<file path="src/rtl/hazard_sequencer.sv">
// Pipeline control for the 5-stage RV32I core: branch/jump redirect, load-use
// bubbles, data-memory freeze, post-reset boot flush and stall/flush counters.
module hazard_sequencer #(
    parameter int unsigned BOOT_CYCLES = 2,
    parameter int unsigned CNT_W       = 32
) (
    input  logic             clk,
    input  logic             rst_n,
    input  logic [31:0]      inst_execute,
    input  logic             BrEq,
    input  logic             BrLT,
    input  logic             ex_valid,
    input  logic [4:0]       id_rs1,
    input  logic [4:0]       id_rs2,
    input  logic             id_uses_rs1,
    input  logic             id_uses_rs2,
    input  logic             mem_is_ls,
    input  logic             dmem_ready,
    output logic             pc_en,
    output logic             pc_sel,
    output logic             if_id_en,
    output logic             if_id_flush,
    output logic             id_ex_en,
    output logic             id_ex_flush,
    output logic             ex_mem_en,
    output logic             mem_wb_en,
    output logic [CNT_W-1:0] stall_cnt,
    output logic [CNT_W-1:0] flush_cnt
);

    typedef enum logic [1:0] {ST_BOOT, ST_RUN, ST_MWAIT} state_e;

    localparam logic [6:0] OP_BRANCH = 7'b1100011;
    localparam logic [6:0] OP_JAL    = 7'b1101111;
    localparam logic [6:0] OP_JALR   = 7'b1100111;
    localparam logic [6:0] OP_LOAD   = 7'b0000011;
    localparam logic [3:0] BOOT_INIT = 4'(BOOT_CYCLES - 1);
    localparam logic [CNT_W-1:0] CNT_ONE = CNT_W'(1);

    state_e           state_q, state_d;
    logic [3:0]       boot_q, boot_d;
    logic [CNT_W-1:0] stall_q, stall_d;
    logic [CNT_W-1:0] flush_q, flush_d;

    logic [6:0] opcode;
    logic [2:0] funct3;
    logic [4:0] rd;
    logic       taken, redirect, luse, memwait;
    logic       stall_inc, flush_inc;
    logic       unused_bits;

    assign opcode      = inst_execute[6:0];
    assign funct3      = inst_execute[14:12];
    assign rd          = inst_execute[11:7];
    assign unused_bits = ^inst_execute[31:15];

    always_comb begin
        taken = 1'b0;
        if (opcode == OP_BRANCH) begin
            case (funct3)
                3'b000:  taken = BrEq;
                3'b001:  taken = !BrEq;
                3'b100:  taken = BrLT;
                3'b101:  taken = !BrLT;
                3'b110:  taken = BrLT;
                3'b111:  taken = !BrLT;
                default: taken = 1'b0;
            endcase
        end else if (opcode == OP_JAL || opcode == OP_JALR) begin
            taken = 1'b1;
        end
    end

    assign redirect = ex_valid && taken;
    assign luse     = ex_valid && (opcode == OP_LOAD) && (rd != 5'd0) &&
                      ((id_uses_rs1 && rd == id_rs1) || (id_uses_rs2 && rd == id_rs2));
    assign memwait  = mem_is_ls && !dmem_ready;

    always_comb begin
        // NOTE: every output gets a default before the case so no path can infer a latch.
        state_d     = state_q;
        boot_d      = boot_q;
        pc_en       = 1'b1;
        pc_sel      = 1'b0;
        if_id_en    = 1'b1;
        if_id_flush = 1'b0;
        id_ex_en    = 1'b1;
        id_ex_flush = 1'b0;
        ex_mem_en   = 1'b1;
        mem_wb_en   = 1'b1;
        stall_inc   = 1'b0;
        flush_inc   = 1'b0;
        case (state_q)
            ST_BOOT: begin
                pc_en       = 1'b0;
                if_id_flush = 1'b1;
                id_ex_flush = 1'b1;
                if (boot_q == 4'd0) state_d = ST_RUN;
                else                boot_d  = boot_q - 4'd1;
            end
            ST_RUN, ST_MWAIT: begin
                // A MWAIT cycle whose memory completes is handled exactly like RUN.
                if (memwait) begin
                    pc_en     = 1'b0;
                    if_id_en  = 1'b0;
                    id_ex_en  = 1'b0;
                    ex_mem_en = 1'b0;
                    mem_wb_en = 1'b0;
                    stall_inc = 1'b1;
                    state_d   = ST_MWAIT;
                end else begin
                    state_d = ST_RUN;
                    if (redirect) begin
                        pc_sel      = 1'b1;
                        if_id_flush = 1'b1;
                        id_ex_flush = 1'b1;
                        flush_inc   = 1'b1;
                    end else if (luse) begin
                        pc_en       = 1'b0;
                        if_id_en    = 1'b0;
                        id_ex_flush = 1'b1;
                        stall_inc   = 1'b1;
                    end
                end
            end
            default: state_d = ST_BOOT;
        endcase
    end

    always_comb begin
        stall_d = stall_q;
        flush_d = flush_q;
        if (stall_inc && stall_q != '1) stall_d = stall_q + CNT_ONE;
        if (flush_inc && flush_q != '1) flush_d = flush_q + CNT_ONE;
    end

    // NOTE: state registers use non-blocking assignments so all flops update together.
    always_ff @(posedge clk) begin
        if (!rst_n) begin
            state_q <= ST_BOOT;
            boot_q  <= BOOT_INIT;
            stall_q <= '0;
            flush_q <= '0;
        end else begin
            state_q <= state_d;
            boot_q  <= boot_d;
            stall_q <= stall_d;
            flush_q <= flush_d;
        end
    end

    assign stall_cnt = stall_q;
    assign flush_cnt = flush_q;

endmodule

</file>
<file path="config.mk">
export PLATFORM = ihp-sg13g2
export DESIGN_NAME = hazard_sequencer
export DESIGN_NICKNAME = d
export VERILOG_FILES = /design/src/rtl/hazard_sequencer.sv
export SDC_FILE = /design/constraint.sdc
export NUM_CORES = 1
export LEC_CHECK = 0
export BUFFER_PORTS_ARGS = -buffer_cell sg13g2_buf_1
export CAP_MARGIN = 20
export CORE_UTILIZATION = 54
export DETAILED_ROUTE_END_ITERATION = 10
export GPL_TIMING_DRIVEN = 1
export PLACE_DENSITY_LB_ADDON = 0.2
export SLEW_MARGIN = 30
export SYNTH_ARGS = -nofsm -noshare
export SYNTH_HDL_FRONTEND = slang
export SYNTH_SLANG_ARGS = --single-unit
export TNS_END_PERCENT = 30
</file>
<file path="constraint.sdc">
create_clock -name clk -period 1.7 [get_ports clk]
set_clock_uncertainty 0.15 [all_clocks]
set_input_delay 0.085 -clock clk [delete_from_list [all_inputs] [get_ports clk]]
set_output_delay 0.085 -clock clk [all_outputs]
set_load 0.02 [all_outputs]
</file>
<file path="ihp-sg13g2_excerpts/config.mk">
# From ihp-sg13g2/config.mk (excerpt)
# A value set with ?= is a default, which the design's own settings replace.
export DONT_USE_CELLS += \
sg13g2_lgcp_1 \
sg13g2_sighold \
sg13g2_slgcp_1 \
sg13g2_dfrbp_2
export MIN_ROUTING_LAYER    ?= Metal2
export MAX_ROUTING_LAYER    ?= Metal5
</file>
<file path="ihp-sg13g2_excerpts/tech.lef">
# From ihp-sg13g2/lef/sg13g2_tech.lef (excerpt)
LAYER Metal2
  TYPE ROUTING ;
  DIRECTION VERTICAL ;
  PITCH 0.48 ;
  WIDTH 0.20 ;
END Metal2
LAYER Metal3
  TYPE ROUTING ;
  DIRECTION HORIZONTAL ;
  PITCH 0.42 ;
  WIDTH 0.20 ;
END Metal3
LAYER Metal4
  TYPE ROUTING ;
  DIRECTION VERTICAL ;
  PITCH 0.48 ;
  WIDTH 0.20 ;
END Metal4
LAYER Metal5
  TYPE ROUTING ;
  DIRECTION HORIZONTAL ;
  PITCH 0.42 ;
  WIDTH 0.20 ;
END Metal5
# From ihp-sg13g2/lef/sg13g2_stdcell.lef (excerpt)
SITE CoreSite
  CLASS CORE ;
  SIZE 0.48 BY 3.78 ;
END CoreSite
</file>
<file path="ihp-sg13g2_excerpts/setRC.tcl">
# From ihp-sg13g2/setRC.tcl (excerpt)
# kohm/um and pF/um, for estimates until the routed wires are extracted.
set_layer_rc -layer Metal2 -resistance 2.53519E-03 -capacitance 1.69121E-04
set_layer_rc -layer Metal3 -resistance 1.54329E-03 -capacitance 1.82832E-04
set_layer_rc -layer Metal4 -resistance 6.31424E-04 -capacitance 1.66454E-04
set_layer_rc -layer Metal5 -resistance 6.84051E-04 -capacitance 8.57431E-05
set_wire_rc -signal -resistance 2.07259E-03 -capacitance 1.73072E-04
set_wire_rc -clock -resistance 2.48603E-03 -capacitance 1.44812E-04
</file>
<file path="ihp-sg13g2_excerpts/cells.lib">
/* Excerpt of the cell library that the flow read, with its values unchanged. It holds, for a
   selection of cell families, the type with the most instances after synthesis of the first run.
   Some cells of the worst setup path after synthesis of the first run are included. Delay tables
   are given for some arcs of that path. Everything else is left out. */
/* ihp-sg13g2/lib/sg13g2_stdcell_typ_1p20V_25C.lib */
library (sg13g2_stdcell_typ_1p20V_25C) {
  delay_model : table_lookup;
  capacitive_load_unit (1,pf);
  leakage_power_unit : "1pW";
  time_unit : "1ns";
  voltage_unit : "1V";
  nom_temperature : 25;
  nom_voltage : 1.2;
  operating_conditions (sg13g2_stdcell_typ_1p20V_25C) {
    process : 1;
    temperature : 25;
    voltage : 1.2;
  }
  lu_table_template (TIMING_DELAY_7x7ds1) {
    variable_1 : input_net_transition;
    variable_2 : total_output_net_capacitance;
  }
  cell (sg13g2_and2_1) {
    area : 9.072;
    cell_leakage_power : 137.61;
    pin (X) {
      direction : "output";
      function : "(A*B)";
      timing () {
        related_pin : "A";
        timing_sense : positive_unate;
        timing_type : combinational;
        cell_rise (TIMING_DELAY_7x7ds1) {
          index_1 ("0.0186, 0.0966, 0.174, 0.3294, 0.6408, 1.263, 2.5074");
          index_2 ("0.001, 0.0234, 0.039, 0.0648, 0.108, 0.18, 0.3");
          values ( \
            "0.0662975, 0.135082, 0.178785, 0.250414, 0.370133, 0.569514, 0.901405", \
            "0.0984872, 0.168245, 0.211872, 0.283658, 0.403311, 0.603293, 0.934841", \
            "0.119611, 0.190195, 0.234048, 0.305842, 0.425474, 0.624939, 0.957404", \
            "0.149466, 0.222967, 0.266575, 0.337999, 0.457728, 0.657588, 0.989787", \
            "0.189275, 0.270038, 0.31354, 0.384691, 0.503639, 0.703789, 1.03538", \
            "0.24278, 0.336912, 0.380839, 0.4522, 0.570777, 0.769751, 1.10164", \
            "0.314294, 0.430414, 0.478318, 0.550556, 0.670703, 0.870141, 1.2022" \
          );
        }
      }
    }
    pin (A) {
      direction : "input";
      capacitance : 0.00254256;
    }
    pin (B) {
      direction : "input";
      capacitance : 0.00253612;
    }
  }
  cell (sg13g2_buf_4) {
    area : 14.5152;
    pin (X) {
      direction : "output";
      function : "A";
      timing () {
        related_pin : "A";
        timing_sense : positive_unate;
        timing_type : combinational;
        cell_rise (TIMING_DELAY_7x7ds1) {
          index_1 ("0.0186, 0.0966, 0.174, 0.3294, 0.6408, 1.263, 2.5074");
          index_2 ("0.001, 0.0936, 0.156, 0.2592, 0.432, 0.72, 1.2");
          values ( \
            "0.0708627, 0.146472, 0.190494, 0.262318, 0.382614, 0.582578, 0.915767", \
            "0.112562, 0.189354, 0.233147, 0.305124, 0.425221, 0.625319, 0.958699", \
            "0.142069, 0.221334, 0.264958, 0.336668, 0.456993, 0.657009, 0.989728", \
            "0.186016, 0.270647, 0.313167, 0.384914, 0.504516, 0.704125, 1.03711", \
            "0.250398, 0.343617, 0.387176, 0.458528, 0.576566, 0.774763, 1.10751", \
            "0.343592, 0.452729, 0.497676, 0.567669, 0.685707, 0.882699, 1.21466", \
            "0.476174, 0.609273, 0.659483, 0.731131, 0.84833, 1.04444, 1.3752" \
          );
        }
      }
    }
    pin (A) {
      direction : "input";
      capacitance : 0.00370215;
    }
  }
  cell (sg13g2_dfrbpq_1) {
    area : 48.9888;
    cell_leakage_power : 510.516;
    pin (Q) {
      direction : "output";
      function : "IQ";
      timing () {
        related_pin : "CLK";
        timing_sense : non_unate;
        timing_type : rising_edge;
        cell_rise (TIMING_DELAY_7x7ds1) {
          index_1 ("0.0186, 0.0966, 0.174, 0.3294, 0.6408, 1.263, 2.5074");
          index_2 ("0.001, 0.0234, 0.039, 0.0648, 0.108, 0.18, 0.3");
          values ( \
            "0.156312, 0.221556, 0.264872, 0.336742, 0.456284, 0.655461, 0.98727", \
            "0.193883, 0.259702, 0.303134, 0.374646, 0.494267, 0.693571, 1.02603", \
            "0.219552, 0.28525, 0.328671, 0.400172, 0.519756, 0.718981, 1.05283", \
            "0.258003, 0.323679, 0.367198, 0.438686, 0.558207, 0.75734, 1.0894", \
            "0.313349, 0.378983, 0.422406, 0.494019, 0.613563, 0.812697, 1.14462", \
            "0.389671, 0.455303, 0.498808, 0.570266, 0.689911, 0.889149, 1.22102", \
            "0.492522, 0.55849, 0.601935, 0.673454, 0.793027, 0.992345, 1.32417" \
          );
        }
      }
    }
    pin (CLK) {
      direction : "input";
      capacitance : 0.00276968;
    }
    pin (D) {
      direction : "input";
      capacitance : 0.00141962;
    }
    pin (RESET_B) {
      direction : "input";
      capacitance : 0.00508666;
    }
    ff (IQ,IQN) {
      clear : "RESET_B'";
      clocked_on : "CLK";
      next_state : "D";
    }
  }
  cell (sg13g2_nor2_1) {
    area : 7.2576;
    cell_leakage_power : 82.9235;
    pin (Y) {
      direction : "output";
      function : "!(A+B)";
    }
    pin (A) {
      direction : "input";
      capacitance : 0.00304068;
    }
    pin (B) {
      direction : "input";
      capacitance : 0.00291906;
    }
  }
}
</file>
Cells and area after synthesis of the first run, for the excerpt's cell types
{ "synth_cells_by_type": {"columns": ["cell", "count", "total_area_um2"], "rows": [
  ["dfrbpq_1", 70, 3429.2],
  ["nor2_1", 56, 406.4],
  ["and2_1", 47, 426.4],
  ["buf_4", 2, 29.0],
  ["types not in the excerpt (29)", 298, 3269.5],
  ["all cells", 473, 7560.6]
]} }

Slew, load and delay along the worst setup path after synthesis of the first run
No wires, ideal clock.
{ "synth_launch": {"path_kind": "register to register", "launch_clock_arrival_ns": 0.0000} }
{ "synth_arcs": {"columns": ["cell", "arc", "edge_in_out", "input_slew_ns", "output_load_pF", "arc_delay_ns", "t_out_ns"], "rows": [
  ["dfrbpq_1", "CLK -> Q", "rise -> rise", 0.0000, 0.0341, 0.2422, 0.2422],
  ["nand4_1", "C -> Y", "rise -> fall", 0.1461, 0.0119, 0.2077, 0.4500],
  ["nor4_2", "A -> Y", "fall -> rise", 0.1763, 0.0080, 0.1961, 0.6460],
  ["and2_1", "A -> X", "rise -> rise", 0.1372, 0.0083, 0.1324, 0.7785],
  ["and2_1", "B -> X", "rise -> rise", 0.0502, 0.0101, 0.1115, 0.8900],
  ["buf_4", "A -> X", "rise -> rise", 0.0568, 0.0308, 0.1158, 1.0058],
  ["nand4_1", "D -> Y", "rise -> fall", 0.0487, 0.0050, 0.1250, 1.1308],
  ["mux2_1", "S -> X", "fall -> rise", 0.1099, 0.0014, 0.1537, 1.2844]
]} }
{ "synth_path_end": {"t_arrival_ns": 1.2844, "required_time_ns": 1.4323, "setup_slack_ns": 0.1478} }

==> impl_metrics.toml, run 1 <==
[critical_path]
r2r-end = "flush_cnt[19]$_SDFFE_PN0P_"
cp_top_family = "buffers and inverters"
slowest_delay_ns = 0.21
critical_path.max_fanout = 4
reg2reg_from = "state_q[1]$_SDFFE_PN0P_"
required_ns = 1.46
path_class = "flip-flop to output port"
arrival_ns = 1.40
r2r_cells = 8
crit_chain = "xor2_1 -> buf_1 -> nand3_1 -> nor4_2 -> buf_2 -> buf_8"
critPathLaunchType = "flip-flop"
endpoint_kind = "output port"
crit_buf_inv = 3
crit_slowest_cell = "xor2_1"
r2r_slack_ns = 0.09

[cells_and_area]
drive_gt1_share_pct = 5.64
post-route-util_pct = 71.9
nets = 752
area_delta_synth_final_pct = 26.9
final_cell_mix = "buf_1 (152), tiehi (70), dfrbpq_1 (68)"
n_antenna_cell = 0
mostFrequentLayoutCell = "buf_1"

[yosys]
synthesis.instances = 473
syn-mean-instance-area_um2 = 16.0
yosysTopAreaCellShare_pct = 45.4
yosysTopAreaCell = "dfrbpq_1"
ys_top_cells_by_area = "dfrbpq_1 (45%), mux2_1 (7.0%), and2_1 (5.6%)"
yosys_warnings = 1
synthesis.area_um2 = 7560
ys_types = 33
ys_seq_area_share_pct = 45.4
ys.flop_type = "dfrbpq_1"
ys_ff_latch = 70

[global_routing]
grt_overflow = 0
grtUsageTotal_pct = 9.05
antenna_found_initial = 0
grt_pass1_wl_um = 24700
grt_start_max_net_pins = 17
grt_pass1_vias = 3864

[timing]
drv_fanout = 1
report.final.slew_viol_count = 0
relSlewSlack_pct = 85.4
fin_crit_sh_pct = 96.3
grt_setup_unrepaired = "yes"
worst_pin_slew_ns = 0.365
max_freq_ghz = 0.611
worst_slack_ns = 0.0622
setup_viol = 0
hold_violations = 0
layout_min_cycle_time_ns = 1.64

[power]
p_leak_nw = 277
p_sw_share_pct = 17.3
seq_power_share_pct = 60.8
clock_power_share_pct = 31.9
p_per_area_nw_per_um2 = 390
power_switching_uw = 648
comb_power_share_pct = 7.3
power_mw = 3.74
p_int_mw = 3.09
ir_drop_mv = 12.4

[hold_path]
hold_depth = 6
hold_path_class = "input port to flip-flop"
min-delay-start = "inst_execute[4]"
whs_endpoint = "flush_cnt[9]$_SDFFE_PN0P_"

[clock_network]
cts_root_buffer = "buf_4"
clock_latency_ns = 0.33
clockBufferDepth = 2
cts.sinks = 70
h-tree-depth = 4
numCtsBuffers = 17
tritoncts = "done"
clk_pin_slew_ns = 0.03

[floorplanning]
core_area_um2 = 13300
fp.dieW_um = 153
start_util_pct = 56.7
io_pins = 123
fp.dieArea_um2 = 23500
taps = 0
rows = 30
die_h_um = 153

[detailed_routing]
num_vias = 3895
drcViolationCount = 0
wire_per_inst_um = 21.7
viasPerCell = 5.49
ant_nets = 0
drt_iter0_markers = 238
dr.pass1.iters = 4
routed_wl_um = 15400

[run]
drv_cap = 0

[outcome]
status = "finished, violations left"
violations = "max-fanout violations"

[placement]
post-dp-hpwl_um = 12200
io_buffers = 105
place.gp.congestion = 0.503
preCtsSetupSlack_ns = 0.0323
## synth_stat cells (all sizes together) (6+ instances only)
library cell,n
and3,8
nand2,21
nor4,10
nor2,56
mux2,29
xnor2,11
o21ai,14
a21oi,22
nand3,38
dfrbpq,70
buf,27
xor2,19
and4,9
nand4,31
inv,16
nor2b,6
and2,47
nor3,17
## registers in the layout, indices dropped and copies added (netlist names)
register / count
flush_cnt: 32
state_q: 2
boot_q: 4
stall_cnt: 32
## logic make-up (layout without fill, tap and decap cells)
| logic type | Yosys count | count (layout) | share of synthesized area (%) |
|---|---|---|---|
| AOI/OAI and AO/OA | 43 | 43 | 5.50 |
| buffers and inverters | 43 | 210 | 4.10 |
| DFF | 70 | 70 | 45.4 |
| other | 1 | 70 | 0.0960 |
| and+or+nand+nor | 257 | 257 | 32.2 |
| xor gates and xnor gates | 30 | 30 | 5.76 |
| muxes | 29 | 29 | 6.96 |
## worst max-delay path by stage
stage,slack (ns),end,cells after the start,startpoint
after floorplan,0.15,stall_cnt[26]$_SDFFE_PN0P_,7,stall_cnt[2]$_SDFFE_PN0P_
after global routing,-0.02,pc_sel,6,state_q[1]$_SDFFE_PN0P_
after global placement,0.12,flush_cnt[24]$_SDFFE_PN0P_,8,flush_cnt[2]$_SDFFE_PN0P_
final,0.06,pc_sel,6,state_q[1]$_SDFFE_PN0P_
after detailed placement,0.03,stall_cnt[2]$_SDFFE_PN0P_,10,inst_execute[7]
after CTS,0.01,id_ex_flush,6,state_q[1]$_SDFFE_PN0P_
## worst register-to-register path: cells and delay by family, from the launching register on
kind / cells / stage delay, ns
AND/OR/NAND/NOR: 4 / 0.62
buffers and inverters: 2 / 0.24
flip-flops: 1 / 0.20
AO/OA/AOI/OAI: 1 / 0.07
XOR/XNOR: 1 / 0.21
## per-layer routing
metal   track usage (%)  wire length, um
Metal5                0                0
Metal2             26.1             9210
Metal3             11.8             5630
Metal4           0.0194              517
## power by group through the flow
stage	logic (mW)	clock network (mW)	registers [mW]
global placement	0.246	0	2.29
CTS	0.266	1.22	2.27
global route	0.304	1.30	2.27
finish	0.272	1.19	2.27
detailed placement	0.256	0	2.30
floorplan	0.167	0	2.29
## cell type report
class / instances / area, um2
clock inverter: 10 / 54.4
tie: 70 / 508
timing repair buffer: 167 / 1300
fill: 660 / 3740
sequential: 70 / 3430
inverter: 16 / 87.1
clock buffer: 17 / 392
multi-input combinational: 359 / 3820
## stage by stage
step	instances	instance area, um2	TNS, ns	hold slack [ns]
3_3_place_gp	672	9000	0	0.123
3_5_place_dp	672	9000	0	0.130
2_1_floorplan	542	8060	0	0.108
5_1_grt	709	9590	-0.0304	0.0784
6_report	709	9590	0	0.0808
4_1_cts	703	9510	0	0.0200
## timing repair
action | CTS | global route
pin swaps | 0 | 12
hold buffers | 3 | 0
setup buffers | 1 | 6
setup endpoints to repair | 1 | 27
hold endpoints to repair | 5 | 0
resized for setup | 1 | 10
Power figures use the tool's default switching activity.
==> run 2, diff against run 1 <==
==> constraint.sdc (replaced) <==
create_clock -name clk -period 1.7 [get_ports clk]
set_clock_uncertainty 0.15 [all_clocks]
set_input_delay 0.34 -clock clk [delete_from_list [all_inputs] [get_ports clk]]
set_output_delay 0.34 -clock clk [all_outputs]
set_load 0.02 [all_outputs]
==> run 2 against run 1 <==
The flow finishes with violations (max-fanout violations, negative setup slack); sequential cell count stayed put; worst setup slack worse by 0.14 ns; count of clock-buffer cells in the layout stayed put; combinational power is 17% higher; routed wire length is 3.9% higher; largest power group unchanged; highest routed layer unchanged.
==> impl_metrics.toml, run 2 (synthesis gave the netlist of run 1 again) <==
[global_routing]
grt_pass1_vias = 3909
grt_pass1_wl_um = 25500
grt_overflow = 0
grtUsageTotal_pct = 9.44
antenna_found_initial = 0
grt_start_max_net_pins = 17

[floorplanning]
die_h_um = 153
fp.dieW_um = 153
core_area_um2 = 13300
fp.dieArea_um2 = 23500
rows = 30
taps = 0
io_pins = 123
start_util_pct = 56.7

[power]
p_leak_nw = 262
ir_drop_mv = 11.2
p_per_area_nw_per_um2 = 380

[critical_path]
critPathLaunchType = "input port"
arrival_ns = 1.29
critical_path.max_fanout = 3
path_class = "input port to output port"
required_ns = 1.21
endpoint_kind = "output port"

[clock_network]
numCtsBuffers = 17
cts_root_buffer = "buf_4"
cts.sinks = 70
tritoncts = "done"
clk_pin_slew_ns = 0.03
clock_latency_ns = 0.33
h-tree-depth = 4
clockBufferDepth = 2

[timing]
setup_viol = 3
worst_pin_slew_ns = 0.321
hold_violations = 0
grt_setup_unrepaired = "yes"
drv_fanout = 1
relSlewSlack_pct = 87.2
layout_min_cycle_time_ns = 1.78
tns_ns = -0.154
report.final.slew_viol_count = 0
worst_slack_ns = -0.0795
fin_crit_sh_pct = 105
max_freq_ghz = 0.562
fin_hold_ws_ns = 0.140

[detailed_routing]
routed_wl_um = 16000
viasPerCell = 5.47
num_vias = 4038
ant_nets = 0
drt_iter0_markers = 313
wire_per_inst_um = 21.6
drcViolationCount = 0
dr.pass1.iters = 4

[cells_and_area]
drive_gt1_share_pct = 8.54
final_cell_mix = "buf_1 (169), tiehi (70), dfrbpq_1 (67)"
mostFrequentLayoutCell = "buf_1"
nets = 781
area_delta_synth_final_pct = 31.7
n_antenna_cell = 0

[run]
drv_cap = 0

[placement]
post-dp-hpwl_um = 12400
place.gp.congestion = 0.502
preCtsSetupSlack_ns = -0.175
io_buffers = 105

[outcome]
violations = "max-fanout violations, negative setup slack"
status = "finished, violations left"

[hold_path]
hold_path_class = "flip-flop to flip-flop"
[run 2: per-stage QoR]
step	power, mW	area, um2	utilization [%]	instances
6_report	3.78	9960	74.7	738
4_1_cts	3.79	9890	74.2	735
3_5_place_dp	2.56	9250	69.4	699
2_1_floorplan	2.46	8060	-	542
3_3_place_gp	2.55	9250	69.4	699
5_1_grt	3.92	9960	74.7	738
[run 2: what timing repair did]
| item | 4_1_cts | 5_1_grt |
|---|---|---|
| setup endpoints to repair | 5 | 38 |
| pin swaps | 15 | 12 |
| hold buffers | 0 | 0 |
| setup buffers | 9 | 3 |
| resized for setup | 21 | 12 |
[run 2: final timing paths]
check        cells after the start                  startpoint                    endpoint  slack (ns)
max                              9             inst_execute[9]                 id_ex_flush       -0.08
min                              2      boot_q[3]$_SDFFE_PN0P_      boot_q[3]$_SDFFE_PN0P_        0.14
max reg2reg                      8  stall_cnt[12]$_SDFFE_PN0P_  stall_cnt[11]$_SDFFE_PN0P_        0.10
min reg2reg                      2      boot_q[3]$_SDFFE_PN0P_      boot_q[3]$_SDFFE_PN0P_        0.14
[run 2: power by group]
part,internal (mW),switching (mW)
sequential,2.26,0.0121
clock,0.725,0.464
combinational,0.134,0.183
total,3.12,0.659
[run 2: cell type report]
class | instances | area, um2
Clock inverter | 10 | 54.4
Fill cell | 615 | 3380
Tie cell | 70 | 508
Timing Repair Buffer | 196 | 1610
Clock buffer | 17 | 392
Inverter | 16 | 92.5
Sequential cell | 70 | 3430
Multi-Input combinational cell | 359 | 3860
[run 2: metal layers]
layer / share of wire (%) / vias to the layer above / GRT usage (%) / wire, um
Metal3: 37 / 128 / 12.0 / 5870
Metal2: 59 / 1746 / 27.7 / 9410
Metal5: 0 / - / 0 / 0
Metal4: 4.2 / 0 / 0 / 678
Metal1: - / 2164 / - / -
[run 2: worst max-delay path: stages]
cell and delay (ns):
buf_2 0.06, xor2_1 0.11, nor4_2 0.15, a22oi_1 0.14
buf_1 0.11, nor2_2 0.07, a21oi_1 0.07, o21ai_1 0.12
buf_2 0.13
